--- config.mk ---
export PLATFORM = ihp-sg13g2
export DESIGN_NAME = cpu_fetch_unit
export DESIGN_NICKNAME = d
export VERILOG_FILES = /design/src/rtl/cpu_fetch_pkg.sv /design/src/rtl/cpu_fetch_unit_pc_next_calc.sv /design/src/rtl/cpu_fetch_unit.sv
export SDC_FILE = /design/constraint.sdc
export NUM_CORES = 1
export LEC_CHECK = 0
export BUFFER_PORTS_ARGS = -buffer_cell sg13g2_buf_2
export CAP_MARGIN = 20
export CORE_MARGIN = 20
export CORE_UTILIZATION = 60
export CTS_CLUSTER_SIZE = 4
export DETAILED_ROUTE_END_ITERATION = 16
export PLACE_DENSITY_LB_ADDON = 0.12
export SETUP_SLACK_MARGIN = 0.5
export SLEW_MARGIN = 20
export SYNTH_ARGS = -nofsm -noshare
export SYNTH_HDL_FRONTEND = slang
export SYNTH_HIERARCHICAL = 1
export SYNTH_SLANG_ARGS = --single-unit
--- constraint.sdc ---
create_clock -name clk -period 3.8 [get_ports clk]
set_input_delay 0 -clock clk [delete_from_list [all_inputs] [get_ports clk]]
set_output_delay 0 -clock clk [all_outputs]
set_load 0.05 [all_outputs]
--- src/rtl/cpu_fetch_pkg.sv ---
// ============================================================================
// Module      : cpu_fetch_pkg
// Description : Shared FSM encodings, PC-source selects and branch helper
//               for the instruction-fetch stage.
// Revision    : 1.0 - initial release
// ============================================================================
`default_nettype none

package cpu_fetch_pkg;

    typedef enum logic [1:0] {
        FS_IDLE = 2'b00,
        FS_REQ  = 2'b01,
        FS_ERR  = 2'b10
    } fetch_state_t;

    localparam logic [1:0] PC_S_INC  = 2'b00;
    localparam logic [1:0] PC_S_BR   = 2'b01;
    localparam logic [1:0] PC_S_F    = 2'b10;
    localparam logic [1:0] PC_S_HOLD = 2'b11;

    localparam logic [31:0] RESET_PC_DEFAULT = 32'h0000_0000;

    // Sign-extended 24-bit word offset, already scaled to a byte offset.
    function automatic logic [31:0] branch_offset(input logic [23:0] imm);
        return {{6{imm[23]}}, imm, 2'b00};
    endfunction

endpackage

`default_nettype wire

--- src/rtl/cpu_fetch_unit_pc_next_calc.sv ---
// ============================================================================
// Module      : pc_next_calc
// Description : Combinational next-PC selection (increment, branch, ALU, hold).
// Revision    : 1.0 - initial release
// ============================================================================
`default_nettype none

module pc_next_calc
    import cpu_fetch_pkg::*;
(
    input  logic [1:0]  pc_s,
    input  logic [31:0] pc,
    input  logic [23:0] ir_imm,
    input  logic [31:0] f,
    output logic [31:0] pc_next
);

    logic [31:0] w_pc_inc;

    assign w_pc_inc = pc + 32'd4;

    always_comb begin
        pc_next = pc;
        case (pc_s)
            PC_S_INC:  pc_next = w_pc_inc;
            PC_S_BR:   pc_next = w_pc_inc + branch_offset(ir_imm);
            PC_S_F:    pc_next = f;
            default:   pc_next = pc;
        endcase
    end

endmodule

`default_nettype wire

--- src/rtl/cpu_fetch_unit.sv ---
// ============================================================================
// Module      : cpu_fetch_unit
// Description : Owns PC and IR; fetches one instruction word per write_ir over
//               a req/ack handshake. Optional macro FETCH_ALIGN_CHECK_EN turns
//               a misaligned fetch into a fetch error instead of a request.
// Revision    : 1.0 - initial release
// ============================================================================
`default_nettype none

module cpu_fetch_unit
    import cpu_fetch_pkg::*;
#(
    parameter logic [31:0] RESET_PC = RESET_PC_DEFAULT,
    parameter int unsigned MAX_WAIT = 15
) (
    input  logic        clk,
    input  logic        rst,
    input  logic        write_pc,
    input  logic [1:0]  pc_s,
    input  logic [31:0] F,
    input  logic        write_ir,
    output logic        imem_req,
    output logic [31:0] imem_addr,
    input  logic        imem_ack,
    input  logic [31:0] imem_rdata,
    output logic [31:0] IR,
    output logic [31:0] PC,
    output logic        ir_valid,
    output logic        busy,
    output logic        fetch_err
);

    localparam int unsigned         WAIT_W    = (MAX_WAIT > 1) ? $clog2(MAX_WAIT) : 1;
    localparam logic [WAIT_W-1:0]   WAIT_LAST = WAIT_W'(MAX_WAIT - 1);

    fetch_state_t      state_q, state_d;
    logic [31:0]       pc_q, pc_d;
    logic [31:0]       ir_q, ir_d;
    logic [31:0]       pend_pc_q, pend_pc_d;
    logic              pend_pc_v_q, pend_pc_v_d;
    logic [WAIT_W-1:0] wait_cnt_q, wait_cnt_d;
    logic              ir_valid_q, ir_valid_d;

    logic [31:0]       w_pc_target;
    logic              w_pc_load;

    pc_next_calc u_pc_next_calc (
        .pc_s    (pc_s),
        .pc      (pc_q),
        .ir_imm  (ir_q[23:0]),
        .f       (F),
        .pc_next (w_pc_target)
    );

    assign w_pc_load = write_pc && (pc_s != PC_S_HOLD);

    always_comb begin
        state_d     = state_q;
        pc_d        = pc_q;
        ir_d        = ir_q;
        pend_pc_d   = pend_pc_q;
        pend_pc_v_d = pend_pc_v_q;
        wait_cnt_d  = wait_cnt_q;
        ir_valid_d  = 1'b0;

        case (state_q)
            FS_IDLE: begin
                // A same-cycle write_pc lands first so the fetch uses the new PC.
                if (w_pc_load) begin
                    pc_d = w_pc_target;
                end
                if (write_ir) begin
                    wait_cnt_d = '0;
`ifdef FETCH_ALIGN_CHECK_EN
                    if (pc_d[1:0] != 2'b00) begin
                        state_d = FS_ERR;
                    end else begin
                        state_d = FS_REQ;
                    end
`else
                    state_d = FS_REQ;
`endif
                end
            end

            FS_REQ: begin
                // PC must stay stable mid-request; park the target until ack.
                if (w_pc_load) begin
                    pend_pc_d   = w_pc_target;
                    pend_pc_v_d = 1'b1;
                end
                if (imem_ack) begin
                    ir_d        = imem_rdata;
                    ir_valid_d  = 1'b1;
                    state_d     = FS_IDLE;
                    wait_cnt_d  = '0;
                    if (pend_pc_v_d) begin
                        pc_d = pend_pc_d;
                    end
                    pend_pc_v_d = 1'b0;
                end else if (wait_cnt_q == WAIT_LAST) begin
                    state_d = FS_ERR;
                end else begin
                    wait_cnt_d = wait_cnt_q + 1'b1;
                end
            end

            FS_ERR: begin
                state_d = FS_ERR;
            end

            default: begin
                state_d = FS_IDLE;
            end
        endcase
    end

    always_ff @(posedge clk) begin
        if (!rst) begin
            state_q     <= FS_IDLE;
            pc_q        <= RESET_PC;
            ir_q        <= 32'h0000_0000;
            pend_pc_q   <= 32'h0000_0000;
            pend_pc_v_q <= 1'b0;
            wait_cnt_q  <= '0;
            ir_valid_q  <= 1'b0;
        end else begin
            state_q     <= state_d;
            pc_q        <= pc_d;
            ir_q        <= ir_d;
            pend_pc_q   <= pend_pc_d;
            pend_pc_v_q <= pend_pc_v_d;
            wait_cnt_q  <= wait_cnt_d;
            ir_valid_q  <= ir_valid_d;
        end
    end

    assign imem_req  = (state_q == FS_REQ);
    assign busy      = (state_q == FS_REQ);
    assign fetch_err = (state_q == FS_ERR);
    assign imem_addr = {pc_q[31:2], 2'b00};
    assign IR        = ir_q;
    assign PC        = pc_q;
    assign ir_valid  = ir_valid_q;

endmodule

`default_nettype wire

--- ihp-sg13g2_excerpts/config.mk ---
# Some lines of ihp-sg13g2/config.mk
# The design's config.mk overrides what is set with ?=.
export DONT_USE_CELLS += \
sg13g2_lgcp_1 \
sg13g2_sighold \
sg13g2_slgcp_1 \
sg13g2_dfrbp_2
export IO_PLACER_V ?= Metal2
export IO_PLACER_H ?= Metal3
export MIN_ROUTING_LAYER    ?= Metal2
export MAX_ROUTING_LAYER    ?= Metal5
--- ihp-sg13g2_excerpts/tech.lef ---
# Some lines of ihp-sg13g2/lef/sg13g2_tech.lef
LAYER Metal1
  TYPE ROUTING ;
  DIRECTION HORIZONTAL ;
  PITCH 0.42 ;
  WIDTH 0.16 ;
END Metal1
LAYER Metal2
  TYPE ROUTING ;
  DIRECTION VERTICAL ;
  PITCH 0.48 ;
  WIDTH 0.20 ;
END Metal2
LAYER Metal3
  TYPE ROUTING ;
  DIRECTION HORIZONTAL ;
  PITCH 0.42 ;
  WIDTH 0.20 ;
END Metal3
LAYER Metal4
  TYPE ROUTING ;
  DIRECTION VERTICAL ;
  PITCH 0.48 ;
  WIDTH 0.20 ;
END Metal4
LAYER Metal5
  TYPE ROUTING ;
  DIRECTION HORIZONTAL ;
  PITCH 0.42 ;
  WIDTH 0.20 ;
END Metal5
# Some lines of ihp-sg13g2/lef/sg13g2_stdcell.lef
SITE CoreSite
  CLASS CORE ;
  SIZE 0.48 BY 3.78 ;
END CoreSite
--- ihp-sg13g2_excerpts/setRC.tcl ---
# Some lines of ihp-sg13g2/setRC.tcl
# Resistance in kohm and capacitance in pF, per um of wire. Final timing uses extracted values instead.
set_layer_rc -layer Metal2 -resistance 2.53519E-03 -capacitance 1.69121E-04
set_layer_rc -layer Metal3 -resistance 1.54329E-03 -capacitance 1.82832E-04
set_layer_rc -layer Metal4 -resistance 6.31424E-04 -capacitance 1.66454E-04
set_layer_rc -layer Metal5 -resistance 6.84051E-04 -capacitance 8.57431E-05
set_wire_rc -signal -resistance 2.07259E-03 -capacitance 1.73072E-04
set_wire_rc -clock -resistance 2.48603E-03 -capacitance 1.44812E-04
--- ihp-sg13g2_excerpts/cells.lib ---
/* Parts of the Liberty data used for synthesis and timing (excerpt, values as in the source). It
   holds, for a selection of cell families, the type with the most instances after synthesis (run
   1). Some cells of the worst setup path after synthesis (run 1) are included. Some of that path's
   arcs have their delay table, with only the index points near the path's slews and loads. Of an
   arc's conditions, only those that set its delay on the path are kept. Everything else is left
   out. */
/* ihp-sg13g2/lib/sg13g2_stdcell_typ_1p20V_25C.lib */
library (sg13g2_stdcell_typ_1p20V_25C) {
  delay_model : table_lookup;
  capacitive_load_unit (1,pf);
  leakage_power_unit : "1pW";
  time_unit : "1ns";
  voltage_unit : "1V";
  nom_temperature : 25;
  nom_voltage : 1.2;
  operating_conditions (sg13g2_stdcell_typ_1p20V_25C) {
    process : 1;
    temperature : 25;
    voltage : 1.2;
  }
  lu_table_template (TIMING_DELAY_7x7ds1) {
    variable_1 : input_net_transition;
    variable_2 : total_output_net_capacitance;
  }
  cell (sg13g2_a21oi_1) {
    area : 9.072;
    cell_leakage_power : 114.477;
    pin (Y) {
      direction : "output";
      function : "!((A1*A2)+B1)";
    }
    pin (A1) {
      direction : "input";
      capacitance : 0.00301392;
    }
    pin (A2) {
      direction : "input";
      capacitance : 0.00304949;
    }
    pin (B1) {
      direction : "input";
      capacitance : 0.00287829;
    }
  }
  cell (sg13g2_a221oi_1) {
    area : 14.5152;
    pin (Y) {
      direction : "output";
      function : "!((A1*A2)+(B1*B2)+C1)";
      timing () {
        related_pin : "B2";
        timing_sense : negative_unate;
        timing_type : combinational;
        when : "(A1 * !A2 * B1 * !C1)";
        cell_fall (TIMING_DELAY_7x7ds1) {
          index_1 ("0.0966, 0.174");
          index_2 ("0.001, 0.0234");
          values ( \
            "0.0800068, 0.18212", \
            "0.100425, 0.214726" \
          );
        }
      }
    }
    pin (A1) {
      direction : "input";
      capacitance : 0.00296655;
    }
    pin (A2) {
      direction : "input";
      capacitance : 0.00300247;
    }
    pin (B1) {
      direction : "input";
      capacitance : 0.00292453;
    }
    pin (B2) {
      direction : "input";
      capacitance : 0.00302059;
    }
    pin (C1) {
      direction : "input";
      capacitance : 0.0028559;
    }
  }
  cell (sg13g2_and2_1) {
    area : 9.072;
    cell_leakage_power : 137.61;
    pin (X) {
      direction : "output";
      function : "(A*B)";
    }
    pin (A) {
      direction : "input";
      capacitance : 0.00254256;
    }
    pin (B) {
      direction : "input";
      capacitance : 0.00253612;
    }
  }
  cell (sg13g2_and3_1) {
    area : 12.7008;
    pin (X) {
      direction : "output";
      function : "(A*B*C)";
      timing () {
        related_pin : "B";
        timing_sense : positive_unate;
        timing_type : combinational;
        cell_fall (TIMING_DELAY_7x7ds1) {
          index_1 ("0.0186, 0.0966, 0.174");
          index_2 ("0.001, 0.0234, 0.039");
          values ( \
            "0.0656577, 0.1233, 0.158554", \
            "0.102498, 0.161188, 0.196473", \
            "0.126763, 0.187159, 0.222501" \
          );
        }
      }
    }
    pin (A) {
      direction : "input";
      capacitance : 0.00253572;
    }
    pin (B) {
      direction : "input";
      capacitance : 0.00251441;
    }
    pin (C) {
      direction : "input";
      capacitance : 0.00252248;
    }
  }
  cell (sg13g2_buf_1) {
    area : 7.2576;
    cell_leakage_power : 110.317;
    pin (X) {
      direction : "output";
      function : "A";
    }
    pin (A) {
      direction : "input";
      capacitance : 0.00226339;
    }
  }
  cell (sg13g2_buf_16) {
    area : 45.36;
    pin (X) {
      direction : "output";
      function : "A";
      timing () {
        related_pin : "A";
        timing_sense : positive_unate;
        timing_type : combinational;
        cell_fall (TIMING_DELAY_7x7ds1) {
          index_1 ("0.174, 0.3294, 0.6408");
          index_2 ("0.001, 0.3744");
          values ( \
            "0.124746, 0.194519", \
            "0.160312, 0.234926", \
            "0.208986, 0.292811" \
          );
        }
      }
    }
    pin (A) {
      direction : "input";
      capacitance : 0.0170499;
    }
  }
  cell (sg13g2_dfrbpq_1) {
    area : 48.9888;
    cell_leakage_power : 510.516;
    pin (Q) {
      direction : "output";
      function : "IQ";
      timing () {
        related_pin : "CLK";
        timing_sense : non_unate;
        timing_type : rising_edge;
        cell_fall (TIMING_DELAY_7x7ds1) {
          index_1 ("0.0186, 0.0966");
          index_2 ("0.0648, 0.108");
          values ( \
            "0.300859, 0.396453", \
            "0.338701, 0.434144" \
          );
        }
      }
    }
    pin (CLK) {
      direction : "input";
      capacitance : 0.00276968;
    }
    pin (D) {
      direction : "input";
      capacitance : 0.00141962;
    }
    pin (RESET_B) {
      direction : "input";
      capacitance : 0.00508666;
    }
    ff (IQ,IQN) {
      clear : "RESET_B'";
      clocked_on : "CLK";
      next_state : "D";
    }
  }
  cell (sg13g2_mux2_1) {
    area : 18.144;
    pin (X) {
      direction : "output";
      function : "(!S*A0)+(S*A1)";
      timing () {
        related_pin : "S";
        timing_sense : positive_unate;
        timing_type : combinational;
        when : "(!A0 * A1)";
        cell_fall (TIMING_DELAY_7x7ds1) {
          index_1 ("0.0186, 0.0966, 0.174");
          index_2 ("0.001, 0.0234, 0.039");
          values ( \
            "0.108231, 0.174103, 0.210186", \
            "0.13872, 0.20482, 0.241274", \
            "0.160688, 0.228133, 0.264794" \
          );
        }
      }
      timing () {
        related_pin : "S";
        timing_sense : negative_unate;
        timing_type : combinational;
        when : "(A0 * !A1)";
        cell_fall (TIMING_DELAY_7x7ds1) {
          index_1 ("0.0186, 0.0966, 0.174");
          index_2 ("0.001, 0.0234");
          values ( \
            "0.138607, 0.204684", \
            "0.171992, 0.237997", \
            "0.193266, 0.259153" \
          );
        }
      }
    }
    pin (A0) {
      direction : "input";
      capacitance : 0.00278055;
    }
    pin (A1) {
      direction : "input";
      capacitance : 0.00288461;
    }
    pin (S) {
      direction : "input";
      capacitance : 0.00505031;
    }
  }
  cell (sg13g2_nand3_1) {
    area : 9.072;
    pin (Y) {
      direction : "output";
      function : "!(A*B*C)";
      timing () {
        related_pin : "A";
        timing_sense : negative_unate;
        timing_type : combinational;
        cell_fall (TIMING_DELAY_7x7ds1) {
          index_1 ("0.0966, 0.174, 0.3294, 0.6408");
          index_2 ("0.001, 0.0234");
          values ( \
            "0.0694206, 0.217081", \
            "0.0856332, 0.252329", \
            "0.108146, 0.311207", \
            "0.140848, 0.401689" \
          );
        }
      }
    }
    pin (A) {
      direction : "input";
      capacitance : 0.00287977;
    }
    pin (B) {
      direction : "input";
      capacitance : 0.00300949;
    }
    pin (C) {
      direction : "input";
      capacitance : 0.00297917;
    }
  }
  cell (sg13g2_nor3_1) {
    area : 9.072;
    pin (Y) {
      direction : "output";
      function : "!(A+B+C)";
      timing () {
        related_pin : "B";
        timing_sense : negative_unate;
        timing_type : combinational;
        cell_rise (TIMING_DELAY_7x7ds1) {
          index_1 ("0.0186, 0.0966");
          index_2 ("0.001, 0.0234");
          values ( \
            "0.0713288, 0.270165", \
            "0.0964829, 0.298894" \
          );
        }
      }
    }
    pin (A) {
      direction : "input";
      capacitance : 0.00301098;
    }
    pin (B) {
      direction : "input";
      capacitance : 0.00302226;
    }
    pin (C) {
      direction : "input";
      capacitance : 0.00289876;
    }
  }
}
# [Word level (Yosys, flattened, before mapping)]
# Index checks and enable logic that the tools add are counted.
[classes] n_addsub=3 eq_ne=12 muxes=18 n_reduce_logical=9
[ops] op="$mux 32" count=4
[ops] op="$pmux 32 s3" count=1
[ops] op="$pmux 32 s2" count=1
[ops] op="$add 32x3->32 const B" count=1
[ops] op="$add 32x32->32" count=1
[ops] op="$mux 4" count=3
[ops] op="$ne 2x2->1 const B" count=4
[ops] op="$pmux 4 s2" count=1
[ops] op="$mux 2" count=3
[ops] op="$pmux 2 s3" count=1
[ops] op="$reduce_and 2->1" count=3
[ops] op="$add 4x1->4 const B" count=1
[ops] op="$eq 2x1->1 const B" count=2
[ops] op="$eq 2x2->1 const B" count=2
[ops] op="$eq 4x4->1 const B" count=1
[ops] op="$logic_not 2->1" count=2
[ops] op="$mux 1" count=4
[ops] op="$reduce_and 4->1" count=1
[ops] op="$ne 3x2->1 const B" count=1
[ops] op="$ne 3x3->1 const B" count=1
[ops] op="$reduce_and 3->1" count=1
[ops] op="$ne 2x1->1 const B" count=1
[ops] op="$reduce_bool 2->1" count=1
[ops] op="$logic_and 1x1->1" count=1
[totals] register_bits=104 input_bits=71 out_inout_bits=100

# [Logic depth before layout (Yosys ltp)]
# Gate-level depths: netlist (run 1).
[logic_depth] ltp_word=7 mapped_depth=25 depth_no_buf=18

# [By module]
# Netlist (run 1), hierarchy kept.
[modules_own_cells] mod="cpu_fetch_unit" n_inst=1 cells_each=593 area_each_um2=10234.3
[modules_own_cells] mod="pc_next_calc" n_inst=1 cells_each=766 area_each_um2=7581.8

# [Worst setup path before layout (run 1)]
# Ideal clock, no wire load.
[synth_path] kind="register to register" from="register pc_q[3] (netlist: PC[3])" to="register pc_q[31] (netlist: PC[31])" setup_ns=0.131 arrival_ns=3.144 required_time_ns=3.669 slack_ns=0.525 path_stages_with_launch=25 n_path_buf=6 cell_sequence="dfrbpq_1 -> buf_16 -> and3_1 -> buf_4 -> nor4_2 -> a221oi_1 -> nor4_2 -> nand3_1 -> a221oi_1 -> buf_2 -> a221oi_1 -> buf_4 -> o21ai_1 -> and4_1 -> buf_8 -> a22oi_1 -> buf_4 -> nor3_1 -> mux2_1 -> mux2_1 -> nor3_1 -> and2_1 -> a22oi_1 -> and4_1 -> nor3_1"
[synth_via] elab_chain_cells=7
[synth_rtl] item="from (decl)" line="cpu_fetch_unit.sv:37" rtl="logic [31:0] pc_q, pc_d;"
[synth_rtl] item="from (signal assigned)" line="cpu_fetch_unit.sv:129" rtl="pc_q <= pc_d;"
[synth_rtl] item="$add 32x3->32 (*)" line="cpu_fetch_unit_pc_next_calc.sv:20" rtl="assign w_pc_inc = pc + 32'd4;"
[synth_rtl] item="$add 32x32->32" line="cpu_fetch_unit_pc_next_calc.sv:26" rtl="PC_S_BR: pc_next = w_pc_inc + branch_offset(ir_imm);"
[synth_rtl] item="$pmux 32 s3 (*)" line="cpu_fetch_unit_pc_next_calc.sv:24" rtl="case (pc_s)"
[synth_rtl] item="net w_pc_target[31]" line="cpu_fetch_unit.sv:44" rtl="logic [31:0] w_pc_target;"
[synth_rtl] item="$mux 32" line="cpu_fetch_unit.sv:88" rtl="if (w_pc_load) begin"
[synth_rtl] item="$mux 32" line="cpu_fetch_unit.sv:97" rtl="if (pend_pc_v_d) begin"
[synth_rtl] item="$mux 32" line="cpu_fetch_unit.sv:92" rtl="if (imem_ack) begin"
[synth_rtl] item="$pmux 32 s2 (*)" line="cpu_fetch_unit.sv:66" rtl="case (state_q)"
# The timed path passes the listed nets; every way through them passes the cells marked *. The select of a mux whose other input is x is not followed.
# A chain may end at the register's enable or synchronous reset.

# [Worst setup path in the final report (run 1)]
[layout_path] from="register pc_q[2] (netlist: PC[2])" to="register pc_q[27] (netlist: PC[27])"
# Same word-level chain as after synthesis.

# [Use of the excerpt's cells after synthesis (run 1)]
[synth_cell_usage] cell_type="buf_1" count=124 total_area_um2=899.9
[synth_cell_usage] cell_type="dfrbpq_1" count=104 total_area_um2=5094.8
[synth_cell_usage] cell_type="a21oi_1" count=104 total_area_um2=943.5
[synth_cell_usage] cell_type="and2_1" count=92 total_area_um2=834.6
[synth_cell_usage] cell_type="nor3_1" count=73 total_area_um2=662.3
[synth_cell_usage] cell_type="mux2_1" count=52 total_area_um2=943.5
[synth_cell_usage] cell_type="a221oi_1" count=33 total_area_um2=479.0
[synth_cell_usage] cell_type="nand3_1" count=31 total_area_um2=281.2
[synth_cell_usage] cell_type="and3_1" count=7 total_area_um2=88.9
[synth_cell_usage] cell_type="buf_16" count=1 total_area_um2=45.4
[synth_cell_usage] cell_type="other types (32)" count=738 total_area_um2=7543.0
[synth_cell_usage] cell_type="total" count=1359 total_area_um2=17816.1

# [Cell delays on the worst setup path before layout (run 1)]
# Ideal clock, no wire load.
[synth_launch] kind="register to register" launch_clk_at_ns=0.0000
[synth_arcs] cell_type="dfrbpq_1" arc="CLK -> Q" edge_in_out="rise -> fall" in_slew_ns=0.0000 load_pF=0.0718 cell_delay_ns=0.3073
[synth_arcs] cell_type="buf_16" arc="A -> X" edge_in_out="fall -> fall" in_slew_ns=0.2230 load_pF=0.0288 cell_delay_ns=0.1413
[synth_arcs] cell_type="and3_1" arc="B -> X" edge_in_out="fall -> fall" in_slew_ns=0.0301 load_pF=0.0036 cell_delay_ns=0.0777
[synth_arcs] cell_type="buf_4" arc="A -> X" edge_in_out="fall -> fall" in_slew_ns=0.0296 load_pF=0.0169 cell_delay_ns=0.0788
[synth_arcs] cell_type="nor4_2" arc="A -> Y" edge_in_out="fall -> rise" in_slew_ns=0.0283 load_pF=0.0121 cell_delay_ns=0.1811
[synth_arcs] cell_type="a221oi_1" arc="B2 -> Y" edge_in_out="rise -> fall" in_slew_ns=0.1665 load_pF=0.0081 cell_delay_ns=0.1341
[synth_arcs] cell_type="nor4_2" arc="C -> Y" edge_in_out="fall -> rise" in_slew_ns=0.0991 load_pF=0.0139 cell_delay_ns=0.1937
[synth_arcs] cell_type="nand3_1" arc="A -> Y" edge_in_out="rise -> fall" in_slew_ns=0.1830 load_pF=0.0060 cell_delay_ns=0.1243
[synth_arcs] cell_type="a221oi_1" arc="B2 -> Y" edge_in_out="fall -> rise" in_slew_ns=0.0993 load_pF=0.0027 cell_delay_ns=0.1520
[synth_arcs] cell_type="buf_2" arc="A -> X" edge_in_out="rise -> rise" in_slew_ns=0.1067 load_pF=0.0215 cell_delay_ns=0.1287
[synth_arcs] cell_type="a221oi_1" arc="A2 -> Y" edge_in_out="rise -> fall" in_slew_ns=0.0575 load_pF=0.0036 cell_delay_ns=0.0834
[synth_arcs] cell_type="buf_4" arc="A -> X" edge_in_out="fall -> fall" in_slew_ns=0.0741 load_pF=0.0225 cell_delay_ns=0.1041
[synth_arcs] cell_type="o21ai_1" arc="A1 -> Y" edge_in_out="fall -> rise" in_slew_ns=0.0337 load_pF=0.0025 cell_delay_ns=0.0832
[synth_arcs] cell_type="and4_1" arc="C -> X" edge_in_out="rise -> rise" in_slew_ns=0.0640 load_pF=0.0087 cell_delay_ns=0.1808
[synth_arcs] cell_type="buf_8" arc="A -> X" edge_in_out="rise -> rise" in_slew_ns=0.0609 load_pF=0.0152 cell_delay_ns=0.0820
[synth_arcs] cell_type="a22oi_1" arc="A2 -> Y" edge_in_out="rise -> fall" in_slew_ns=0.0232 load_pF=0.0036 cell_delay_ns=0.0610
[synth_arcs] cell_type="buf_4" arc="A -> X" edge_in_out="fall -> fall" in_slew_ns=0.0520 load_pF=0.0198 cell_delay_ns=0.0916
[synth_arcs] cell_type="nor3_1" arc="B -> Y" edge_in_out="fall -> rise" in_slew_ns=0.0311 load_pF=0.0051 cell_delay_ns=0.1118
[synth_arcs] cell_type="mux2_1" arc="S -> X" edge_in_out="rise -> fall" in_slew_ns=0.1087 load_pF=0.0100 cell_delay_ns=0.2018
[synth_arcs] cell_type="mux2_1" arc="S -> X" edge_in_out="fall -> fall" in_slew_ns=0.0552 load_pF=0.0030 cell_delay_ns=0.1286
[synth_arcs] cell_type="nor3_1" arc="A -> Y" edge_in_out="fall -> rise" in_slew_ns=0.0358 load_pF=0.0085 cell_delay_ns=0.1491
[synth_arcs] cell_type="and2_1" arc="B -> X" edge_in_out="rise -> rise" in_slew_ns=0.1474 load_pF=0.0031 cell_delay_ns=0.1222
[synth_arcs] cell_type="a22oi_1" arc="B2 -> Y" edge_in_out="rise -> fall" in_slew_ns=0.0298 load_pF=0.0024 cell_delay_ns=0.0445
[synth_arcs] cell_type="and4_1" arc="D -> X" edge_in_out="fall -> fall" in_slew_ns=0.0636 load_pF=0.0030 cell_delay_ns=0.1040
[synth_arcs] cell_type="nor3_1" arc="B -> Y" edge_in_out="fall -> rise" in_slew_ns=0.0251 load_pF=0.0014 cell_delay_ns=0.0771
[synth_path_end] arrival_ns=3.1440 required_time_ns=3.6691 slack_ns=0.5252

==> impl_metrics.csv, run 1 <==
group,metric,value,unit
run_status,outcome,"finished with violations",
run_status,violations,"fanout limit",
clocking,htreeDepth,4,
finish,layout-drive-gt1-share,0.148,
sta,timing.hold.ws,0.0953,ns
clocking,cts_num_sinks,104,
power_and_ir_drop,ir_drop,0.00710,V
global_route,grt_pass1_vias,10300,
synth,synth_comb_area_leader,"simple AND/OR/NAND/NOR gates",
global_route,grt_antenna_before_repair,0,
synth,synth_xor_xnor_area_share,0.0489,
floorplanning,row_count,44,
synth,synth_compound_area_frac,0.206,
critical_path,max_stage_delay,0.25,ns
sta,max-slew-margin-rel,0.815,
placement,dp_slack,0.212,ns
clocking,path_clk_slew,0.03,ns
critical_path,path_class,"reg2reg",
finish,nFillCells,1337,
placement,gp_congestion,0.582,
clocking,cts_tree,"done",
synth,yosysMostFrequentCell,"buf_1",
synth,syn-cell-area,0.0178,mm²
synth,yosys_warnings,4,
clocking,clk_path_buf_depth,2,
synth,synthFlopType,"dfrbpq_1",
finish,diodes,0,
floorplanning,fp.dieH,212,µm
floorplanning,die-area,0.0451,mm²
min_path,hold_path_class,"in2reg",
global_route,grt_use_total,0.132,
placement,place_hpwl,35100,µm
sta,finalCritPeriodShare,0.871,
synth,yosys.area_share.simple,0.288,
drt,antenna_left,0,
sta,fmax,302,MHz
drt,drt-initial-drc-count,962,
drt,drc_errors,0,
sta,finalSetupViolCount,0,
global_route,grt_pass1_wl,69700,µm
sta,hold_viol,0,
clocking,cts_buffers,17,
sta,tightest_slew,0.465,ns
sta,period_minus_slack,3.31,ns
power_and_ir_drop,p_per_area,153,mW/mm²
synth,synth_top_cell_by_area,"dfrbpq_1",
floorplanning,nWellTaps,0,
drt,wl_per_cell,26.8,µm
floorplanning,coreArea,0.0286,mm²
finish,finish.instance_area,0.0218,mm²
synth,synth.avg_cell_area,13.1,µm²
finish,finalNetCount,1813,
drt,vias_per_cell,6.48,
clocking,clk_latency,0.30,ns
placement,placedInstanceArea,0.0197,mm²
sta,rsz0062_at_grt,"true",
synth,yosysSeqAreaShare,0.286,
sta,worst_slack,0.491,ns
synth,syn_inst,1359,
synth,synth_cell_types,42,
sta,setup-tns-final,0,ns
critical_path,cp-end-kind,"flip-flop",
critical_path,crit_path_start_kind,"flip-flop",
global_route,grt_overflow,0,
synth,ys_ff_latch,104,
critical_path,cp_slowest_cell,"nor4_2",
drt,finalWirelength,46900,µm
synth,muxShareOfSynthArea,0.0551,
critical_path,crit_arrival,3.48,ns
clocking,ctsRootBufferMaster,"buf_8",
floorplanning,die_w,212,µm
floorplanning,initial_core_util,0.623,
run,maxCapViolCount,0,
drt,vias,11300,
critical_path,critical_path_required,3.97,ns
sta,skew,0.00540,ns
power_and_ir_drop,leakage,0.552,µW
sta,drv_slew,0,
finish,area_delta_synth_final,22.2,%
placement,port_buffers,168,
drt,dr.pass1.iters,5,
critical_path,path_cells,"and3_2, nor4_2, a221oi_1, nor4_2, nand3_1, a221oi_1, buf_2, a221oi_1, buf_2, o21ai_1, and4_2, a22oi_1, buf_2, o21ai_1, mux2_1, mux2_1, a22oi_1, and2_1, a22oi_1, and4_1, nor3_2",
critical_path,cp_max_fo,7,
synth,synthTopCellsByCount,"buf_1, a21oi_1, dfrbpq_1",
synth,yosys-top-cells-area,"dfrbpq_1, a21oi_1, mux2_1",
synth,synth_top_cell_area_share,0.286,
floorplanning,pin_count,171,
global_route,grt_max_degree,17,
sta,drv_fanout,1,
registers in the layout, summed over array words and instances (netlist names):
name         cells
pend_pc_v_q      1
wait_cnt_q       4
state_q          2
PC              32
IR              32
pend_pc_q       32
ir_valid         1
worst max-delay path: cells and delay by family, from the launching register on:
kind	cells	cell delay [ns]
buffers and inverters	3	0.37
AND/OR/NAND/NOR	8	1.33
flip-flops	1	0.21
AO/OA/AOI/OAI	8	0.97
multiplexers	2	0.32
cell families (layout without fill, tap and decap cells):
family,after synthesis,in the layout
AO/OA/AOI/OAI,348,348
XOR/XNOR,60,60
buffers and inverters,254,539
flip-flops,104,104
multiplexers,53,53
other,2,106
AND/OR/NAND/NOR,538,538
area by class of cell:
type,instances,area [µm²],share of cell area
tie,106,769,0.0353
sequential,104,5110,0.235
inverter,75,415,0.0191
multi-input combinational,999,10800,0.494
timing repair buffer,439,3930,0.180
clock inverter,8,43.5,0.00200
clock buffer,17,749,0.0344
power breakdown:
part	total [µW]	internal (µW)	switching [µW]
combinational	735	270	465
sequential	1600	1550	48.6
clock	986	637	349
total	3320	2460	863
final timing paths:
| check | startpoint | to | slack [ns] | cells after the start |
|---|---|---|---|---|
| max reg2reg | PC[2]$_SDFFE_PN0P_ | PC[27]$_SDFFE_PN0P_ | 0.49 | 21 |
| max | PC[2]$_SDFFE_PN0P_ | PC[27]$_SDFFE_PN0P_ | 0.49 | 21 |
| min | F[0] | pend_pc_q[0]$_SDFFE_PN0P_ | 0.1 | 4 |
| min reg2reg | PC[1]$_SDFFE_PN0P_ | PC[1]$_SDFFE_PN0P_ | 0.30 | 2 |
metal layers:
metal   global-route usage  routed length, µm  vias up
Metal4             0.00837               4190       10
Metal5                   0                 62        -
Metal2               0.347              23400     5188
Metal3               0.190              19300      647
Metal1                   -                  -     5489
placed cells by master (no fill, tap or decap), drive strengths merged:
master / synthesis / final
a21o: 46 / 46
a21oi: 106 / 106
a221oi: 33 / 33
a22oi: 82 / 82
and2: 92 / 92
and3: 7 / 7
and4: 40 / 40
buf: 179 / 420
dfrbpq: 104 / 104
dlygate4sd3: 0 / 36
inv: 75 / 83
mux2: 52 / 52
mux4: 1 / 1
nand2: 77 / 77
nand2b: 24 / 24
nand3: 31 / 31
nand3b: 38 / 38
nand4: 13 / 13
nor2: 92 / 92
nor2b: 14 / 14
nor3: 76 / 76
nor4: 16 / 16
o21ai: 81 / 81
or2: 7 / 7
or3: 7 / 7
or4: 4 / 4
tiehi: 1 / 104
tielo: 1 / 2
xnor2: 41 / 41
xor2: 19 / 19
stage by stage:
step | cells | power [µW] | util
finish | 1748 | 3320 | 0.762
CTS | 1693 | 3290 | 0.741
detailed placement | 1617 | 2280 | 0.688
global placement | 1617 | 2270 | 0.688
global route | 1748 | 3440 | 0.762
floorplan | 1463 | 2100 | -
repair_timing:
action	4_1_cts	5_1_grt
setup buffers	15	55
setup endpoints to repair	20	30
gates cloned	0	0
pin swaps	9	64
gates resized for setup	14	38
endpoints found under the hold margin	38	0
hold buffers	36	0
Power figures use the tool's default switching activity.
==> run 2: changes to the inputs <==
Settings changed: CTS_BUF_LIST set to sg13g2_buf_4 sg13g2_buf_8.
==> run 2 against run 1 <==
  * The run still ends with fanout limit unresolved
  * Total power decreased by 11%
  * Combinational power down 1%
  * Clock skew is essentially flat
  * Sequential cell count unchanged
  * Global-route usage down 0.23 points
  * Die area did not move
  * Highest routed layer is now Metal4
  * Worst setup slack got worse by 0.0094 ns
  * Sequential power about the same
  * Clock-buffer cell count is the same
  * First-iteration DRC count shrank 15%
  * Design area shrank 2.1%
  * Register-to-register slack barely moved
==> impl_metrics.csv, run 2 (synthesized netlist as in run 1, its figures left out) <==
group,metric,value,unit
run_status,outcome,"finished with violations",
run_status,violations,"fanout limit",
sta,tightest_slew,0.457,ns
placement,dp_slack,0.212,ns
min_path,hold_path_class,"in2reg",
sta,period_minus_slack,3.32,ns
sta,rsz0062_at_grt,"true",
placement,port_buffers,168,
power_and_ir_drop,p_per_area,138,mW/mm²
critical_path,path_cells,"and4_2, buf_1, a21oi_1, nor2_2, nor2b_1, a221oi_1, a221oi_1, buf_2, a221oi_1, buf_2, o21ai_1, a21o_2, a22oi_1, buf_2, nor3_2, a21oi_2, mux2_1, nor4_2, and2_1, a22oi_1, and4_1, nor3_2",
power_and_ir_drop,finalPower,2950,µW
power_and_ir_drop,ir_drop,0.00368,V
finish,nFillCells,1388,
finish,seqCellArea,0.00511,mm²
finish,multiInputGateArea,0.0107,mm²
floorplanning,pin_count,171,
finish,area_delta_synth_final,19.7,%
finish,layout-drive-gt1-share,0.145,
critical_path,rr_endpoint,"PC[29]$_SDFFE_PN0P_",
sta,worst_slack,0.482,ns
min_path,min_to,"state_q[0]$_SDFFE_PN0P_",
clocking,cts_num_sinks,104,
critical_path,path_class,"reg2reg",
min_path,min_path_cells,4,
sta,hold_viol,0,
placement,gp_congestion,0.582,
drt,antenna_left,0,
drt,dr.pass1.iters,5,
floorplanning,die-area,0.0451,mm²
global_route,grt_antenna_before_repair,0,
min_path,worstHoldStart,"imem_ack",
floorplanning,initial_core_util,0.623,
sta,setup-tns-final,0,ns
sta,finalCritPeriodShare,0.873,
critical_path,path_buf_inv,4,
critical_path,max_stage_delay,0.28,ns
finish,final_common_cell,"buf_1",
floorplanning,row_count,44,
clocking,clk_latency,0.24,ns
critical_path,critPathTopFamily,"compound AO/OA/AOI/OAI gates",
drt,wl_per_cell,26.3,µm
clocking,path_clk_slew,0.04,ns
drt,vias,11300,
finish,finish.instance_area,0.0213,mm²
sta,skew,0.00539,ns
critical_path,cp_slowest_cell,"and4_2",
floorplanning,nWellTaps,0,
finish,stdcell_count,1742,
sta,finalSetupViolCount,0,
drt,route.metal4.wl,3890,µm
sta,drv_fanout,1,
critical_path,critical_path_required,3.90,ns
clocking,cts_tree,"done",
clocking,ctsRootBufferMaster,"buf_8",
global_route,grt_overflow,0,
placement,place_hpwl,35100,µm
critical_path,cp_max_fo,7,
critical_path,crit_arrival,3.42,ns
floorplanning,die_w,212,µm
drt,metal3_length,19100,µm
placement,placedInstanceArea,0.0197,mm²
power_and_ir_drop,leakage,0.563,µW
drt,drc_errors,0,
finish,most-common-layout-cells,"buf_1, buf_2, tiehi, a21oi_1, dfrbpq_1",
sta,drv_slew,0,
sta,max-slew-margin-rel,0.818,
critical_path,crit_path_start_kind,"flip-flop",
sta,fmax,301,MHz
drt,finalWirelength,45800,µm
critical_path,ff2ff_path_depth,22,
finish,diodes,0,
drt,drt-initial-drc-count,822,
critical_path,r2r_slack,0.48,ns
finish,finalNetCount,1807,
critical_path,cp-end-kind,"flip-flop",
global_route,grt_use_total,0.129,
floorplanning,coreArea,0.0286,mm²
run,maxCapViolCount,0,
global_route,grt_pass1_vias,10200,
drt,route.layer.metal2.wl,22800,µm
placement,post-place-cells,1617,
clocking,htreeDepth,4,
global_route,grt_max_degree,17,
clocking,clk_path_buf_depth,2,
drt,vias_per_cell,6.47,
clocking,cts_buffers,17,
critical_path,r2r_start,"PC[2]$_SDFFE_PN0P_",
floorplanning,fp.dieH,212,µm
global_route,grt_pass1_wl,68700,µm
## run 2: area by class of cell
cell class,count,area share
clock inverter,8,0.00204
tie,106,0.0361
timing repair buffer,433,0.180
multi-input combinational,999,0.504
inverter,75,0.0195
clock buffer,17,0.0188
sequential,104,0.240
## run 2: what timing repair did
item,CTS,global route
setup endpoints to repair,20,24
gates resized for setup,11,37
pin swaps,12,50
setup buffers,15,51
hold endpoints to repair,35,0
hold buffers,34,0
cloned,0,0
## run 2: where the power goes
group / switching, µW / internal, µW
registers: 47.8 / 1550
logic: 459 / 266
clock network: 295 / 333
total: 802 / 2150
## run 2: worst register-to-register path, stage by stage (launching register included)
cell and delay [ns]:
dfrbpq_2 0.22, and4_2 0.28, buf_1 0.10, a21oi_1 0.12
nor2_2 0.18, nor2b_1 0.08, a221oi_1 0.21, a221oi_1 0.12
buf_2 0.12, a221oi_1 0.14, buf_2 0.13, o21ai_1 0.08
a21o_2 0.18, a22oi_1 0.15, buf_2 0.15, nor3_2 0.04
a21oi_2 0.13, mux2_1 0.20, nor4_2 0.16, and2_1 0.13
a22oi_1 0.05, and4_1 0.12, nor3_2 0.08
## run 2: metrics by stage
step	hold WS [ns]	util
2_1_floorplan	0.111	-
3_3_place_gp	0.175	0.688
3_5_place_dp	0.178	0.688
4_1_cts	0.0142	0.728
5_1_grt	0.0279	0.746
6_report	0.0320	0.746
## run 2: worst max path at each step
stage	start	end	slack (ns)	depth (start not counted)
after CTS	PC[2]$_SDFFE_PN0P_	PC[29]$_SDFFE_PN0P_	0.47	19
after floorplan	PC[3]$_SDFFE_PN0P_	PC[31]$_SDFFE_PN0P_	0.53	24
final	PC[2]$_SDFFE_PN0P_	PC[29]$_SDFFE_PN0P_	0.48	22
after detailed placement	PC[4]$_SDFFE_PN0P_	PC[29]$_SDFFE_PN0P_	0.21	20
after global placement	PC[2]$_SDFFE_PN0P_	PC[29]$_SDFFE_PN0P_	0.35	20
after global routing	PC[2]$_SDFFE_PN0P_	PC[29]$_SDFFE_PN0P_	0.33	22
## run 2: per-layer routing
layer | part of all wire | vias up | GRT usage
Metal1 | - | 5482 | -
Metal2 | 0.50 | 5163 | 0.341
Metal3 | 0.42 | 623 | 0.188
Metal4 | 0.085 | 0 | 0.00797
Metal5 | 0 | - | 0
==> run 3: changes to the inputs <==
==> constraint.sdc (replaced) <==
create_clock -name clk -period 3.8 [get_ports clk]
set_input_delay 0 -clock clk [delete_from_list [all_inputs] [get_ports clk]]
set_output_delay 0 -clock clk [all_outputs]
set_load 0.1 [all_outputs]
==> run 3 against run 2 <==
  * Register-to-register slack lost 0.08 ns
  * Critical path type unchanged
  * Total power grew 5.2%
  * The flow still finishes with violations (fanout limit)
  * Clock power grew 2%
  * Worst hold slack gained 0.018 ns
  * Global-route usage grew 0.32 points
  * Highest routed layer is now Metal5
==> impl_metrics.csv, run 3 (synthesized netlist as in run 1, its figures left out) <==
group,metric,value,unit
sta,timing.hold.ws,0.0495,ns
drt,dr.pass1.iters,5,
sta,max-slew-margin-rel,0.792,
floorplanning,fp.dieH,212,µm
critical_path,critical_path_required,3.91,ns
power_and_ir_drop,p_per_area,145,mW/mm²
sta,tightest_slew,0.523,ns
floorplanning,nWellTaps,0,
global_route,grt_overflow,0,
power_and_ir_drop,power_frac_comb,0.280,
clocking,clk_latency,0.24,ns
power_and_ir_drop,switching_power,947,µW
finish,area_delta_synth_final,19.9,%
power_and_ir_drop,ir_drop,0.00336,V
placement,gp_congestion,0.589,
sta,setup-tns-final,0,ns
floorplanning,initial_core_util,0.623,
clocking,cts_num_sinks,104,
drt,vias_per_cell,6.42,
clocking,path_clk_slew,0.04,ns
run,maxCapViolCount,0,
floorplanning,pin_count,171,
global_route,grt_pass1_vias,10300,
placement,place_hpwl,36100,µm
drt,finalWirelength,46800,µm
finish,final_common_cell,"buf_1",
min_path,hold_path_class,"in2reg",
clocking,htreeDepth,4,
clocking,cts_tree,"done",
finish,layout-drive-gt1-share,0.144,
finish,multiInputGateArea,0.0108,mm²
sta,hold_viol,0,
sta,fmax,294,MHz
power_and_ir_drop,p_int,2160,µW
drt,wl_per_cell,26.8,µm
power_and_ir_drop,seqPwrFrac,0.514,
clocking,ctsRootBufferMaster,"buf_8",
sta,finalCritPeriodShare,0.894,
power_and_ir_drop,clkPwrFrac,0.206,
finish,nFillCells,1391,
power_and_ir_drop,leakage,0.563,µW
finish,most-common-layout-cells,"buf_1, buf_2, tiehi, a21oi_1, dfrbpq_1",
global_route,grt_max_degree,17,
clocking,cts_buffers,17,
critical_path,cp-end-kind,"flip-flop",
critical_path,crit_path_start_kind,"flip-flop",
sta,period_minus_slack,3.40,ns
critical_path,cp_max_fo,7,
drt,drt-initial-drc-count,1022,
finish,finalNetCount,1804,
sta,rsz0062_at_grt,"true",
power_and_ir_drop,switching_share,0.305,
sta,drv_slew,0,
floorplanning,coreArea,0.0286,mm²
run_status,violations,"fanout limit",
global_route,grt_pass1_wl,70300,µm
run_status,outcome,"finished with violations",
sta,finalSetupViolCount,0,
finish,utilization,0.747,
placement,port_buffers,168,
global_route,grt_use_total,0.133,
critical_path,crit_arrival,3.51,ns
floorplanning,row_count,44,
finish,seqCellArea,0.00511,mm²
global_route,grt_antenna_before_repair,0,
critical_path,path_class,"reg2reg",
drt,drc_errors,0,
finish,diodes,0,
clocking,clk_path_buf_depth,2,
drt,vias,11200,
drt,antenna_left,0,
floorplanning,die-area,0.0451,mm²
floorplanning,die_w,212,µm
sta,drv_fanout,1,
sta,skew,0.00809,ns
[run 3: cell count changes in the layout (fill, tap and decap cells not counted), sizes merged]
cell,change
buf,-3
inv,+7
[run 3: area by class of cell]
class | count | area share
clock buffers | 17 | 0.0188
inverters | 75 | 0.0195
repair buffers | 430 | 0.177
multi-input cells | 999 | 0.505
clock inverters | 15 | 0.00382
flip-flops and latches | 104 | 0.239
tie cells | 106 | 0.0360
[run 3: final timing paths]
path,start,end,slack [ns],cells after the start
max reg2reg,PC[2]$_SDFFE_PN0P_,PC[31]$_SDFFE_PN0P_,0.40,22
max,PC[2]$_SDFFE_PN0P_,PC[31]$_SDFFE_PN0P_,0.40,22
min reg2reg,PC[0]$_SDFFE_PN0P_,PC[0]$_SDFFE_PN0P_,0.31,2
min,imem_ack,state_q[1]$_SDFFE_PN0P_,0.05,4
[run 3: power groups by stage]
stage / Sequential (µW) / Combinational [µW] / Clock, µW
after CTS: 1600 / 836 / 649
final: 1600 / 870 / 641
after floorplan: 1740 / 500 / 0
after global placement: 1610 / 799 / 0
after detailed placement: 1610 / 810 / 0
after global routing: 1600 / 927 / 689
[run 3: through the flow]
stage | instances | total power, µW | cell area (µm²) | setup WS (ns)
after floorplan | 1463 | 2240 | 18600 | 0.504
after global placement | 1622 | 2410 | 19700 | 0.462
after detailed placement | 1622 | 2420 | 19700 | 0.347
after CTS | 1699 | 3080 | 20900 | 0.500
after global routing | 1746 | 3220 | 21400 | 0.177
final | 1746 | 3110 | 21400 | 0.403
[run 3: timing repair]
item | 4_1_cts | 5_1_grt
setup buffers | 11 | 47
hold buffers | 34 | 0
pin swaps | 10 | 68
gates resized for setup | 9 | 30
hold endpoints to repair | 33 | 0
endpoints found under the setup margin | 8 | 24
[run 3: critical path: stages, from the launching register on]
cell and delay [ns]:
dfrbpq_2 0.21, buf_1 0.15, o21ai_1 0.13, nand2_1 0.12, a221oi_1 0.14, nor4_2 0.26, nand3_1 0.16, a221oi_1 0.18
buf_2 0.13, a221oi_1 0.08, buf_2 0.12, o21ai_1 0.13, and4_2 0.24, a22oi_1 0.15, buf_1 0.12, nor3_2 0.09
mux2_1 0.21, mux2_1 0.16, nor3_2 0.12, and2_1 0.11, a22oi_1 0.07, and4_1 0.12, nor3_1 0.09
[run 3: per-layer routing]
metal | global-route usage | vias up | part of all wire | wire length, µm
Metal1 | - | 5481 | - | -
Metal4 | 0.00915 | 10 | 0.088 | 4130
Metal2 | 0.350 | 5107 | 0.50 | 23400
Metal3 | 0.191 | 615 | 0.41 | 19300
Metal5 | 0 | - | 0.00073 | 34
